==> src/rtl/if_unit.sv <==
`default_nettype none
// ============================================================================
//  Module   : if_unit
//  Purpose  : Instruction fetch unit. Keeps one read outstanding to
//             instruction memory, holds fetched words in a two-entry buffer
//             for decode, and handles redirect, stop and halt.
//  Revision : 1.0 - initial release
// ============================================================================
module if_unit #(
  parameter logic [15:0] RESET_PC  = 16'h0000,
  parameter int          BUF_DEPTH = 2
) (
  input  logic        clk,
  input  logic        rst,
  output logic        mem_req,
  output logic [15:0] mem_addr,
  input  logic        mem_ack,
  input  logic [15:0] mem_data,
  output logic [15:0] i_reg,
  output logic [15:0] i_pc,
  output logic        i_valid,
  input  logic        id_ready,
  input  logic        redirect,
  input  logic [15:0] redirect_pc,
  input  logic        stop,
  output logic        halted
);

  localparam logic [1:0] c_ST_FETCH   = 2'd0;
  localparam logic [1:0] c_ST_DISCARD = 2'd1;
  localparam logic [1:0] c_ST_HALT    = 2'd2;
  localparam logic [1:0] c_DEPTH      = 2'(BUF_DEPTH);

  logic [1:0]  r_state;
  logic [1:0]  w_state_next;
  logic [15:0] r_pc;
  logic [15:0] r_addr;
  logic        r_outst;
  logic [1:0]  r_cnt;
  logic [15:0] r_d0, r_p0, r_d1, r_p1;

  logic        w_ack, w_hold, w_flush, w_pop, w_push;
  logic [1:0]  w_cnt_next, w_occ;
  logic [15:0] w_pc_next;
  logic        w_outst_next;

  // An ack only counts when it answers our own outstanding request; the
  // request stays held (same address) until that ack arrives.
  assign w_ack   = mem_ack & r_outst;
  assign w_hold  = r_outst & ~mem_ack;
  assign w_flush = redirect | stop;
  assign w_pop   = (r_cnt != 2'd0) & id_ready & ~w_flush;
  assign w_push  = w_ack & (r_state == c_ST_FETCH) & ~w_flush;
  assign w_occ   = r_cnt - {1'b0, w_pop};

  // Next buffer count, fetch pointer and request flag
  always_comb begin
    w_cnt_next = r_cnt + {1'b0, w_push} - {1'b0, w_pop};
    if (w_flush) begin
      w_cnt_next = 2'd0;
    end
    w_pc_next = r_pc;
    if (redirect) begin
      w_pc_next = redirect_pc;
    end else if (w_push) begin
      w_pc_next = r_pc + 16'd1;
    end
    w_outst_next = w_hold |
                   ((w_state_next == c_ST_FETCH) & (w_cnt_next < c_DEPTH));
  end

  // FSM state register
  always_ff @(posedge clk) begin
    if (rst) begin
      r_state <= c_ST_FETCH;
    end else begin
      r_state <= w_state_next;
    end
  end

  // FSM next state: redirect beats stop; a pending ack forces DISCARD
  always_comb begin
    w_state_next = r_state;
    if (redirect) begin
      w_state_next = w_hold ? c_ST_DISCARD : c_ST_FETCH;
    end else if (stop) begin
      w_state_next = c_ST_HALT;
    end else if ((r_state == c_ST_DISCARD) && w_ack) begin
      w_state_next = c_ST_FETCH;
    end
  end

  // FSM outputs
  always_comb begin
    halted = (r_state == c_ST_HALT);
  end

  // Fetch pointer, request tracking and two-entry buffer
  always_ff @(posedge clk) begin
    if (rst) begin
      r_pc    <= RESET_PC;
      r_addr  <= RESET_PC;
      r_outst <= 1'b0;
      r_cnt   <= 2'd0;
      r_d0    <= 16'd0;
      r_p0    <= 16'd0;
      r_d1    <= 16'd0;
      r_p1    <= 16'd0;
    end else begin
      r_pc    <= w_pc_next;
      r_outst <= w_outst_next;
      r_cnt   <= w_cnt_next;
      // Address is captured only when a fresh request is launched
      if (!w_hold) begin
        r_addr <= w_pc_next;
      end
      if (w_pop) begin
        r_d0 <= r_d1;
        r_p0 <= r_p1;
      end
      // Push lands in the first free slot after any same-cycle pop
      if (w_push) begin
        if (w_occ == 2'd0) begin
          r_d0 <= mem_data;
          r_p0 <= r_addr;
        end else begin
          r_d1 <= mem_data;
          r_p1 <= r_addr;
        end
      end
    end
  end

  assign mem_req  = r_outst;
  assign mem_addr = r_addr;
  assign i_valid  = (r_cnt != 2'd0);
  assign i_reg    = r_d0;
  assign i_pc     = r_p0;

endmodule
`default_nettype wire

==> config.mk <==
export PLATFORM = asap7
export DESIGN_NAME = if_unit
export DESIGN_NICKNAME = d
export VERILOG_FILES = /design/src/rtl/if_unit.sv
export SDC_FILE = /design/constraint.sdc
export NUM_CORES = 1
export LEC_CHECK = 0
export BUFFER_PORTS_ARGS = -buffer_cell BUFx2_ASAP7_75t_R
export CAP_MARGIN = 20
export CORE_MARGIN = 0.5
export CORE_UTILIZATION = 51
export CORNER = TC
export CTS_CLUSTER_DIAMETER = 5
export DETAILED_ROUTE_END_ITERATION = 6
export GPL_TIMING_DRIVEN = 0
export PLACE_DENSITY = 0.85
export SYNTH_ARGS = -nofsm -noshare
export SYNTH_HDL_FRONTEND = slang
export SYNTH_SLANG_ARGS = --single-unit
==> constraint.sdc <==
# times in ps, capacitances in fF
create_clock -name clk -period 700 [get_ports clk]
set_clock_uncertainty 5 [all_clocks]
set_input_delay 140 -clock clk [delete_from_list [all_inputs] [get_ports clk]]
set_output_delay 140 -clock clk [all_outputs]
set_load 0.5 [all_outputs]
# Word-level counts from Yosys, hierarchy flattened
# Cells that the tools add are included.
dict set report totals {
  regBits 101
  out_inout_bits 51
  word_cells 47
}
dict set report classes {
  add_sub_neg 4
  magnitude_cmp 1
  eq_ne 2
  mux 13
  bitwise 12
  n_reduce_logical 6
}
# operator count
set ops {}
lappend ops {{$mux 16} 8}
lappend ops {{$add 16x1->16 const B} 1}
lappend ops {{$mux 2} 4}
lappend ops {{$and 1x1->1} 7}
lappend ops {{$logic_not 2->1} 3}
lappend ops {{$sub 2x1->2} 2}
lappend ops {{$not 1->1} 3}
lappend ops {{$add 2x1->2} 1}
lappend ops {{$eq 2x1->1 const B} 1}
lappend ops {{$eq 2x2->1 const B} 1}
lappend ops {{$lt 2x2->1 const B} 1}
lappend ops {{$or 1x1->1} 2}
lappend ops {{$reduce_and 2->1} 1}
lappend ops {{$reduce_bool 2->1} 1}
lappend ops {{$logic_and 1x1->1} 1}
lappend ops {{$mux 1} 1}

# Logic depth before layout (Yosys ltp)
# Gate-level depths: netlist (run 1).
dict set report depth {
  depth_word 9
  mapped_depth 8
  mapped_depth_nobuf 5
}

# Worst setup path after synthesis (run 1)
# Ideal clock, no wire load.
dict set report synth_timing {
  path_type {input-to-reg}
  start {input port redirect}
  end {register r_addr[4], in the netlist mem_addr[4]}
  setup_ps 21.1
  t_arrival_ps 355.4
  slack_ps 318.5
  path_stages 8
  path_buffers 3
  path_cell_list {BUFx6f > OR2x2 > OR5x1 > BUFx6f > BUFx12f > OR4x1 > AO21x2 > AOI21x1}
}
dict set report synth_between {
  elab_chain_len 5
}
# element line
set synth_rtl {}
lappend synth_rtl {{start, declared} 23} ;# input logic redirect,
lappend synth_rtl {{$or 1x1->1} 51} ;# assign w_flush = redirect | stop;
lappend synth_rtl {{$not 1->1} 53} ;# assign w_push = w_ack & (r_state == c_ST_FETCH) & ~w_flush;
lappend synth_rtl {{$and 1x1->1} 53}
lappend synth_rtl {{$mux 16} 65} ;# end else if (w_push) begin
lappend synth_rtl {{$mux 16 *} 63} ;# if (redirect) begin
lappend synth_rtl {{end signal, assigned} 115} ;# r_addr <= w_pc_next;
lappend synth_rtl {{end, declared} 37} ;# logic [15:0] r_addr;
# Every way passes the cells marked *; elsewhere a longest branch is shown, timed or not.
# A chain may end at the register's enable or synchronous reset.

# Final worst setup path (run 1)
dict set report layout_timing {
  start {register r_state[1]}
  end {output port halted}
}
dict set report layout_between {
  elab_chain_len 1
}
# element line
set layout_rtl {}
lappend layout_rtl {{start, declared} 34} ;# logic [1:0] r_state;
lappend layout_rtl {{start signal, assigned} 75} ;# r_state <= c_ST_FETCH;
lappend layout_rtl {{start signal, assigned} 77} ;# r_state <= w_state_next;
lappend layout_rtl {{$eq 2x2->1} 95} ;# halted = (r_state == c_ST_HALT);
lappend layout_rtl {{end, declared} 26} ;# output logic halted
# Every way passes these cells.

==> results.sh, run 1 <==
export IMPL_fmax_mhz=2890
export IMPL_start_util_pct=52.4
export IMPL_pwr_share_seq_pct=56.6
export IMPL_worstPathCellList="INVx1 -> AND2x2 -> BUFx2"
export IMPL_startpoint_type="register"
export IMPL_wire_per_inst_um=1.87
export IMPL_cts_made_buffers=9
export IMPL_cts_setup_buffers=0
export IMPL_synth_area_um2=74.9
export IMPL_rsz0062_at_grt="false"
export IMPL_sw_frac_of_total_pct=25.4
export IMPL_layout_min_cycle_time_ps=345
export IMPL_syn_nets=630
export IMPL_hold_viol_final=0
export IMPL_drtIter0Drc=72
export IMPL_place_gp_congestion=0.553
export IMPL_r2r_cells=6
export IMPL_gr_total_overflow=0
export IMPL_cts_root_buf="BUFx4"
export IMPL_vias_per_cell=6.93
export IMPL_grt_start_max_net_pins=16
export IMPL_power_internal_mw=0.236
export IMPL_dp_hpwl_um=1120
export IMPL_synth_largest_area_cell="DFFHQNx1"
export IMPL_power_mw=0.317
export IMPL_io_pins=89
export IMPL_min_path_type="reg2reg"
export IMPL_p_clk_share_pct=31.1
export IMPL_worstPathMaxFanout=4
export IMPL_cts_tree="built"
export IMPL_cts_sinks=101
export IMPL_max_vdd_ir_drop_mv=1.29
export IMPL_nNetsFinal=727
export IMPL_worstPathArrival_ps=200
export IMPL_yosysTopAreaCellShare_pct=39.3
export IMPL_layout_worst_path_cycle_share_pct=49.3
export IMPL_via_count=5419
export IMPL_whs_endpoint="mem_addr[14]$_SDFFE_PP0N_"
export IMPL_rows=44
export IMPL_ys_warn_count=1
export IMPL_r2r_start="r_pc[1]$_SDFF_PP0_"
export IMPL_clock_latency_ps=66
export IMPL_crit_family="flip-flops"
export IMPL_clkTransAtPathRegs_ps=28
export IMPL_cts_resized=0
export IMPL_ant_nets=0
export IMPL_leakagePower_nw=82.9
export IMPL_htreeDepth=3
export IMPL_synth_async_reset_ratio_pct=0
export IMPL_worstSetupPathType="reg2out"
export IMPL_netlist_instances=592
export IMPL_area_delta_synth_final_pct=14.2
export IMPL_first_global_vias=5328
export IMPL_cap_violations=0
export IMPL_synth_area_top_cells="DFFHQNx1 39%, NAND2x1 9.1%, AND2x2 8.8%"
export IMPL_synth_seq_cells=101
export IMPL_final_setup_tns_ps=0
export IMPL_antenna_cells=0
export IMPL_switchingPower_mw=0.0805
export IMPL_p_comb_share_pct=12.2
export IMPL_hold_buffers=0
export IMPL_core_um2=143
export IMPL_firstDrtPassIters=3
export IMPL_r2r_slack_ps=382
export IMPL_outcome="completed"
export IMPL_cts_buffer_depth=2
export IMPL_die_x_um=13.1
export IMPL_tightestPinTransition_ps=73.4
export IMPL_slew_headroom_pct=77.1
export IMPL_powerDensity_nw_per_um2=3700
export IMPL_timing_rr_end="mem_addr[10]$_SDFFE_PP0N_"
export IMPL_crit_buf_inv=2
export IMPL_grt_pass1_wl_um=2420
export IMPL_io_buffers=86
export IMPL_synth_flop_cell="DFFHQNx1"
export IMPL_route_detailed_drc=0
export IMPL_die_height_um=13.1
export IMPL_die_area_um2=172
export IMPL_slew_viol_final=0
export IMPL_avgSynthCellArea_um2=0.127
export IMPL_endpoint_kind="output pin"
export IMPL_critPathSlowestCell="DFFHQNx1"
export IMPL_setup_viol=0
export IMPL_worstHoldStart="mem_addr[14]$_SDFFE_PP0N_"
export IMPL_synth_most_common_cell="DFFHQNx1"
export IMPL_grt_usage_pct=10.7
export IMPL_holdPathStages=1
export IMPL_synth_commonest_cells="101 x DFFHQNx1, 78 x NAND2x1, 75 x AND2x2"
export IMPL_worstPathRequired_ps=555
export IMPL_drive_above_1_share_pct=41.9
export IMPL_yosysSeqAreaShare_pct=39.3
export IMPL_cpPeakStageDelay_ps=66
export IMPL_synth_cell_types=31
export IMPL_wl_um=1460
==> logic make-up after synthesis <==
group	Yosys count	share of synthesized area, %
xor gates and xnor gates	6	1.28
DFF	101	39.3
buffers and inverters	105	8.49
and+or+nand+nor	251	30.2
AOI/OAI and AO/OA	129	20.7
==> per-stage QoR <==
| step | hold WS [ps] | cells | utilization [%] | instance area [um^2] | worst slack (ps) |
|---|---|---|---|---|---|
| final | 55.7 | 782 | 59.8 | 85.5 | 355 |
| after global routing | 56.5 | 782 | 59.8 | 85.5 | 347 |
| after CTS | 55.1 | 782 | 59.8 | 85.5 | 355 |
| after detailed placement | 55.5 | 766 | 58.5 | 83.7 | 289 |
| after global placement | 55.3 | 766 | 58.5 | 83.7 | 295 |
| after floorplan | 51.3 | 592 | - | 74.9 | 319 |
==> worst max-delay path by stage <==
stage	from	to	slack, ps	cells past startpoint
2_1_floorplan	redirect	mem_addr[4]$_SDFFE_PP0N_	319	8
4_1_cts	r_cnt[1]$_SDFF_PP0_	i_valid	355	2
3_5_place_dp	stop	i_reg[12]$_SDFF_PP0_	289	8
3_3_place_gp	stop	i_reg[6]$_SDFF_PP0_	295	8
6_report	r_state[1]$_SDFF_PP0_	halted	355	3
5_1_grt	r_cnt[1]$_SDFF_PP0_	i_valid	347	2
==> layout make-up <==
class / instances / area [um^2]
clock buffer: 14 / 1.63
sequential: 101 / 29.5
inverter: 62 / 2.71
multi-input combinational: 386 / 39.1
tap: 88 / 2.57
timing repair buffer: 86 / 6.27
fill: 729 / 57.5
buffer: 43 / 3.65
clock inverter: 2 / 0.146
==> power groups by stage <==
stage / Clock, mW / Sequential, mW / Combinational [mW]
2_1_floorplan: 0 / 0.186 / 0.0270
3_3_place_gp: 0 / 0.187 / 0.0382
3_5_place_dp: 0 / 0.187 / 0.0387
4_1_cts: 0.0993 / 0.179 / 0.0388
5_1_grt: 0.104 / 0.180 / 0.0406
6_report: 0.0986 / 0.179 / 0.0387
==> cells in the final DEF, fill, tap and decap left out <==
master,Yosys,layout
AOI21x1,43,43
INVx1,62,62
OR2x2,8,8
NAND3x1,1,1
NOR2x1,15,15
OR4x1,9,9
BUFx10,0,2
OA31x2,4,4
AO21x2,1,1
DFFHQNx1,101,101
XNOR2x2,6,6
AOI211x1,2,2
BUFx3,1,1
OR3x1,41,41
OAI21x1,5,5
INVx3,0,2
BUFx2,36,123
OR5x1,5,5
BUFx6f,3,3
BUFx12f,1,1
AND2x2,75,75
AOI221x1,5,5
AO21x1,13,13
AO221x1,3,3
AND4x1,3,3
AND3x1,10,10
NOR3x1,2,2
OA21x2,15,15
OAI22x1,1,1
NAND2x1,78,78
BUFx4f,2,4
BUFx4,0,9
AND5x1,4,4
OA211x2,37,37
==> routing by layer <==
| metal | vias up | global-route usage [%] | wire [um] |
|---|---|---|---|
| M1 | 2162 | - | - |
| M2 | 2847 | 23.4 | 543 |
| M3 | 345 | 22.1 | 725 |
| M4 | 65 | 2.85 | 143 |
| M5 | 0 | 3.45 | 46 |
| M6 | 0 | 0 | 0 |
| M7 | - | 0 | 0 |
Power figures use the tool's default switching activity.
==> run 2: changes to the inputs <==
--- a/config.mk
+++ b/config.mk
@@ -5,6 +5,7 @@
 export SDC_FILE = /design/constraint.sdc
 export NUM_CORES = 1
 export LEC_CHECK = 0
+export ABC_AREA = 1
 export BUFFER_PORTS_ARGS = -buffer_cell BUFx2_ASAP7_75t_R
 export CAP_MARGIN = 20
 export CORE_MARGIN = 0.5
==> constraint.sdc (replaced) <==
# times in ps, capacitances in fF
create_clock -name clk -period 360 [get_ports clk]
set_clock_uncertainty 5 [all_clocks]
set_input_delay 72 -clock clk [delete_from_list [all_inputs] [get_ports clk]]
set_output_delay 72 -clock clk [all_outputs]
set_load 0.5 [all_outputs]
==> run 2 against run 1 <==
  * Clock-buffer cell count decreased by 1
  * Die area shrank 5.9%
  * Register-to-register slack got worse by 330 ps
  * Critical endpoint is now mem_addr[3]$_SDFFE_PP0N_
  * Total power rose by 100%
  * Largest power group unchanged
  * Utilization grew 0.27 points
  * Sequential power up 96%
  * Clock power rose by 120%
  * Via count shrank 9.5%
==> results.sh, run 2 <==
export IMPL_gr_total_overflow=0
export IMPL_holdWs_ps=18.0
export IMPL_nNetsFinal=662
export IMPL_wire_per_inst_um=1.87
export IMPL_layout_setup_ws_ps=51.7
export IMPL_fillCellCount=664
export IMPL_grt_usage_pct=10.3
export IMPL_slew_headroom_pct=69.5
export IMPL_cts_sinks=101
export IMPL_placed_area_um2=78.9
export IMPL_drive_above_1_share_pct=40.4
export IMPL_area_delta_synth_final_pct=15.9
export IMPL_cts_buffer_depth=2
export IMPL_fin_util_pct=60.0
export IMPL_syn_nets=565
export IMPL_layout_min_cycle_time_ps=308
export IMPL_synth_largest_area_cell="DFFHQNx1"
export IMPL_worstPathCellList="NAND2x1 -> NOR2x1 -> NAND2x2 -> INVx4 -> NAND2x2 -> NOR2x1 -> XOR2x2 -> OA21x2 -> AOI21x1"
export IMPL_synth_async_reset_ratio_pct=0
export IMPL_cts_resized=0
export IMPL_cts_made_buffers=9
export IMPL_synth_area_top_cells="DFFHQNx1 42%, OA211x2 8.0%, NAND2x1 7.2%"
export IMPL_die_height_um=12.7
export IMPL_rsz0062_at_grt="false"
export IMPL_cts_setup_buffers=0
export IMPL_grt_start_max_net_pins=18
export IMPL_cts_tree="built"
export IMPL_hold_buffers=0
export IMPL_antenna_cells=0
export IMPL_final_setup_tns_ps=0
export IMPL_io_buffers=86
export IMPL_synth_seq_cells=101
export IMPL_startpoint_type="register"
export IMPL_ys_warn_count=1
export IMPL_final_common_cell="BUFx2"
export IMPL_instances_no_fill=715
export IMPL_outcome="completed"
export IMPL_min_path_type="in2reg"
export IMPL_first_global_vias=4587
export IMPL_crit_family="simple AND/OR/NAND/NOR gates"
export IMPL_fmax_mhz=3240
export IMPL_place_gp_congestion=0.558
export IMPL_pre_cts_ws_ps=34.6
export IMPL_synth_flop_cell="DFFHQNx1"
export IMPL_final_cell_area_um2=81.3
export IMPL_cap_violations=0
export IMPL_worstPathMaxFanout=9
export IMPL_crit_buf_inv=1
export IMPL_rows=43
export IMPL_wl_um=1340
export IMPL_firstDrtPassIters=4
export IMPL_dpl_cell_count=699
export IMPL_tightestPinTransition_ps=97.5
export IMPL_avgSynthCellArea_um2=0.133
export IMPL_htreeDepth=3
export IMPL_top_layer_used="M5"
export IMPL_netlist_instances=527
export IMPL_leakagePower_nw=75.3
export IMPL_synth_commonest_cells="101 x DFFHQNx1, 64 x INVx1, 58 x NAND2x1"
export IMPL_mostFrequentLayoutCells="108 x BUFx2, 101 x DFFHQNx1, 64 x INVx1, 58 x NAND2x1, 48 x OA211x2"
export IMPL_slew_viol_final=0
export IMPL_route_detailed_drc=0
export IMPL_setup_viol=0
export IMPL_wl_m3_um=677
export IMPL_clock_latency_ps=68
export IMPL_die_area_um2=162
export IMPL_synth_area_um2=70.2
export IMPL_hold_viol_final=0
export IMPL_max_vdd_ir_drop_mv=3.22
export IMPL_power_mw=0.649
export IMPL_cpPeakStageDelay_ps=69
export IMPL_cts_root_buf="BUFx4"
export IMPL_m2_length_um=516
export IMPL_start_util_pct=51.8
export IMPL_grt_pass1_wl_um=2140
export IMPL_layout_worst_path_cycle_share_pct=85.6
export IMPL_synth_cell_types=29
export IMPL_io_pins=89
export IMPL_worstSetupPathType="reg2reg"
export IMPL_core_um2=135
export IMPL_dp_hpwl_um=1020
export IMPL_worstPathArrival_ps=356
export IMPL_clkTransAtPathRegs_ps=33
export IMPL_endpoint_kind="register"
export IMPL_drtIter0Drc=122
export IMPL_wl_m4_um=100
export IMPL_critPathSlowestCell="DFFHQNx1"
export IMPL_via_count=4902
export IMPL_yosysSeqAreaShare_pct=42.0
export IMPL_powerDensity_nw_per_um2=7980
export IMPL_worstPathRequired_ps=407
export IMPL_die_x_um=12.7
export IMPL_yosysTopAreaCellShare_pct=42.0
export IMPL_vias_per_cell=6.86
export IMPL_synth_most_common_cell="DFFHQNx1"
export IMPL_ant_nets=0
[run 2: cell types whose count changed after synthesis, moves of 20 or more]
cell / previous run / this run
AND2x2: 75 / 11
AO21x1: 13 / 36
NAND2x1: 78 / 58
NOR2x1: 15 / 43
OA21x2: 15 / 37
OR3x1: 41 / 4
[run 2: power by group]
part	switching, mW	total (mW)	leakage [nW]	internal (mW)
Clock	0.120	0.221	2.85	0.101
Combinational	0.0412	0.0772	50.1	0.0359
Sequential	0.00825	0.351	22.4	0.343
[run 2: metal layers]
layer  vias to the layer above  GRT usage, %
M3                         278          21.1
M5                           0          3.06
M1                        1938             -
M2                        2619          23.8
M4                          67          2.21
M6                           0             0
M7                           -             0
[run 2: logic make-up after synthesis]
group,after synthesis,synth area share (%)
compound gates,179,29.1
simple gates,137,18.6
buf+inv,105,9.12
flops,101,42.0
xor+xnor,5,1.16
[run 2: worst reg2reg max path, delay by kind of cell (launching register included)]
| family | cells | stage delay [ps] |
|---|---|---|
| xor+xnor | 1 | 31 |
| compound gates | 2 | 41 |
| flops | 1 | 69 |
| simple gates | 5 | 125 |
| buf+inv | 1 | 23 |
[run 2: cell type report]
type | instances | area [um^2] | area share, %
Buffer | 37 | 3.32 | 4.09
Multi-Input combinational cell | 321 | 34.3 | 42.2
Inverter | 68 | 3.08 | 3.78
Sequential cell | 101 | 29.5 | 36.2
Clock buffer | 13 | 1.79 | 2.21
Timing Repair Buffer | 86 | 6.27 | 7.71
Tap cell | 86 | 2.51 | 3.08
Clock inverter | 3 | 0.583 | 0.717
[run 2: final timing paths]
check / from / end / slack (ps) / cells after the start
setup / recovery: r_state[1]$_SDFF_PP0_ / mem_addr[3]$_SDFFE_PP0N_ / 52 / 9
hold / removal: mem_data[7] / i_reg[7]$_SDFF_PP0_ / 18 / 2
setup reg to reg: r_state[1]$_SDFF_PP0_ / mem_addr[3]$_SDFFE_PP0N_ / 52 / 9
hold reg to reg: mem_addr[6]$_SDFFE_PP0N_ / i_pc[6]$_SDFF_PP0_ / 53 / 1
==> run 3: changes to the inputs <==
==> constraint.sdc (replaced) <==
# times in ps, capacitances in fF
create_clock -name clk -period 360 [get_ports clk]
set_clock_uncertainty 5 [all_clocks]
set_input_delay 18 -clock clk [delete_from_list [all_inputs] [get_ports clk]]
set_output_delay 18 -clock clk [all_outputs]
set_load 0.5 [all_outputs]
==> run 3 against run 2 <==
  * Non-clock buffer count increased by 90
  * Via count increased by 8.5%
  * Sequential share of layout area decreased by 2.7 points
  * Utilization increased by 4.8 points
  * Sequential power about the same
  * Final area increased by 8.1%
  * Largest cell class unchanged
  * First-iteration DRC count decreased by 11%
  * Final cell count increased by 13%
==> results.sh, run 3 (synthesis gave the netlist of run 2 again) <==
export IMPL_top_layer_used="M5"
export IMPL_multi_input_area_um2=34.3
export IMPL_drive_above_1_share_pct=47.8
export IMPL_area_delta_synth_final_pct=25.2
export IMPL_endpoint_kind="register"
export IMPL_cpPeakStageDelay_ps=69
export IMPL_final_cell_area_um2=87.9
export IMPL_cts_root_buf="BUFx4"
export IMPL_r2r_start="r_state[1]$_SDFF_PP0_"
export IMPL_final_common_cell="BUFx2"
export IMPL_hold_viol_final=0
export IMPL_mostFrequentLayoutCells="198 x BUFx2, 101 x DFFHQNx1, 64 x INVx1, 58 x NAND2x1, 48 x OA211x2"
export IMPL_worstPathRequired_ps=412
export IMPL_clkTransAtPathRegs_ps=31
export IMPL_outcome="completed"
export IMPL_route_detailed_drc=0
export IMPL_worstPathArrival_ps=377
export IMPL_htreeDepth=3
export IMPL_antenna_cells=0
export IMPL_slew_headroom_pct=69.6
export IMPL_clock_latency_ps=67
export IMPL_die_area_um2=162
export IMPL_rsz0062_at_grt="false"
export IMPL_io_buffers=86
export IMPL_cts_buffer_depth=2
export IMPL_dp_hpwl_um=1020
export IMPL_cts_made_buffers=9
export IMPL_cap_violations=0
export IMPL_io_pins=89
export IMPL_max_vdd_ir_drop_mv=3.22
export IMPL_final_setup_tns_ps=0
export IMPL_fmax_mhz=3080
export IMPL_tightestPinTransition_ps=97.4
export IMPL_cts_sinks=101
export IMPL_layout_min_cycle_time_ps=325
export IMPL_die_x_um=12.7
export IMPL_placed_area_um2=78.9
export IMPL_startpoint_type="register"
export IMPL_leakagePower_nw=81.9
export IMPL_ant_nets=0
export IMPL_wl_m4_um=113
export IMPL_critPathSlowestCell="DFFHQNx1"
export IMPL_startpoint="r_state[1]$_SDFF_PP0_"
export IMPL_regArea_um2=29.5
export IMPL_grt_pass1_wl_um=2270
export IMPL_wl_m3_um=727
export IMPL_holdWs_ps=1.71
export IMPL_worstSetupPathType="reg2reg"
export IMPL_first_global_vias=4931
export IMPL_gr_total_overflow=0
export IMPL_vias_per_cell=6.61
export IMPL_powerDensity_nw_per_um2=7570
export IMPL_crit_buf_inv=4
export IMPL_wire_per_inst_um=1.76
export IMPL_cts_resized=0
export IMPL_start_util_pct=51.8
export IMPL_fin_util_pct=64.9
export IMPL_crit_family="simple AND/OR/NAND/NOR gates"
export IMPL_fillCellCount=632
export IMPL_via_count=5319
export IMPL_layout_worst_path_cycle_share_pct=90.2
export IMPL_core_um2=135
export IMPL_die_height_um=12.7
export IMPL_place_gp_congestion=0.558
export IMPL_worstPathMaxFanout=10
export IMPL_setup_viol=0
export IMPL_worstPathCellList="NAND2x1 -> NOR2x1 -> NAND2x2 -> INVx4 -> NAND2x2 -> BUFx3 -> BUFx3 -> OA21x2 -> BUFx2"
export IMPL_rows=43
export IMPL_grt_usage_pct=10.9
export IMPL_cts_tree="built"
export IMPL_grt_start_max_net_pins=18
export IMPL_firstDrtPassIters=4
export IMPL_instances_no_fill=805
export IMPL_drtIter0Drc=109
export IMPL_m2_length_um=529
export IMPL_worstHoldStart="redirect_pc[2]"
export IMPL_slew_viol_final=0
export IMPL_nNetsFinal=752
export IMPL_min_path_type="in2reg"
export IMPL_dpl_cell_count=699
export IMPL_wl_um=1420
==> run 3: worst paths after layout <==
path / end / slack [ps] / cells after the start
setup reg to reg: i_reg[7]$_SDFF_PP0_ / 35 / 9
setup / recovery: i_reg[7]$_SDFF_PP0_ / 35 / 9
hold reg to reg: i_pc[6]$_SDFF_PP0_ / 53 / 1
hold / removal: r_pc[2]$_SDFF_PP0_ / 2 / 5
==> run 3: through the flow <==
stage          setup WS [ps]  power [mW]
2_1_floorplan           75.6       0.419
3_3_place_gp            62.4       0.442
3_5_place_dp            55.3       0.443
4_1_cts                 37.8       0.663
5_1_grt                 25.5       0.681
6_report                35.3       0.666
==> run 3: layout make-up <==
class	count	area share, %
multi-input combinational	321	39.0
inverter	68	3.50
buffer	37	3.78
sequential	101	33.5
tap	86	2.85
clock inverter	3	0.664
timing repair buffer	176	14.6
clock buffer	13	2.04
==> run 3: worst min-delay path: cells and delay by family <==
| kind | cells | cell delay (ps) |
|---|---|---|
| simple gates | 1 | 10 |
| buf+inv | 3 | 49 |
| compound gates | 1 | 13 |
==> run 3: what timing repair did <==
| item | CTS | global route |
|---|---|---|
| setup buffers | 0 | 0 |
| hold endpoints to repair | 72 | 14 |
| hold buffers | 76 | 14 |
| endpoints found under the setup margin | 0 | 0 |
==> run 3: per-layer routing <==
metal  global-route usage [%]  vias up
M1                          -     2117
M2                       24.7     2809
M3                       22.6      324
M4                       2.19       69
M5                       3.21        0
M6                          0        0
M7                          0        -
==> run 3: power by group <==
part	switching (mW)	total, mW	internal, mW
Clock	0.120	0.221	0.101
Sequential	0.00829	0.351	0.343
Combinational	0.0453	0.0935	0.0481
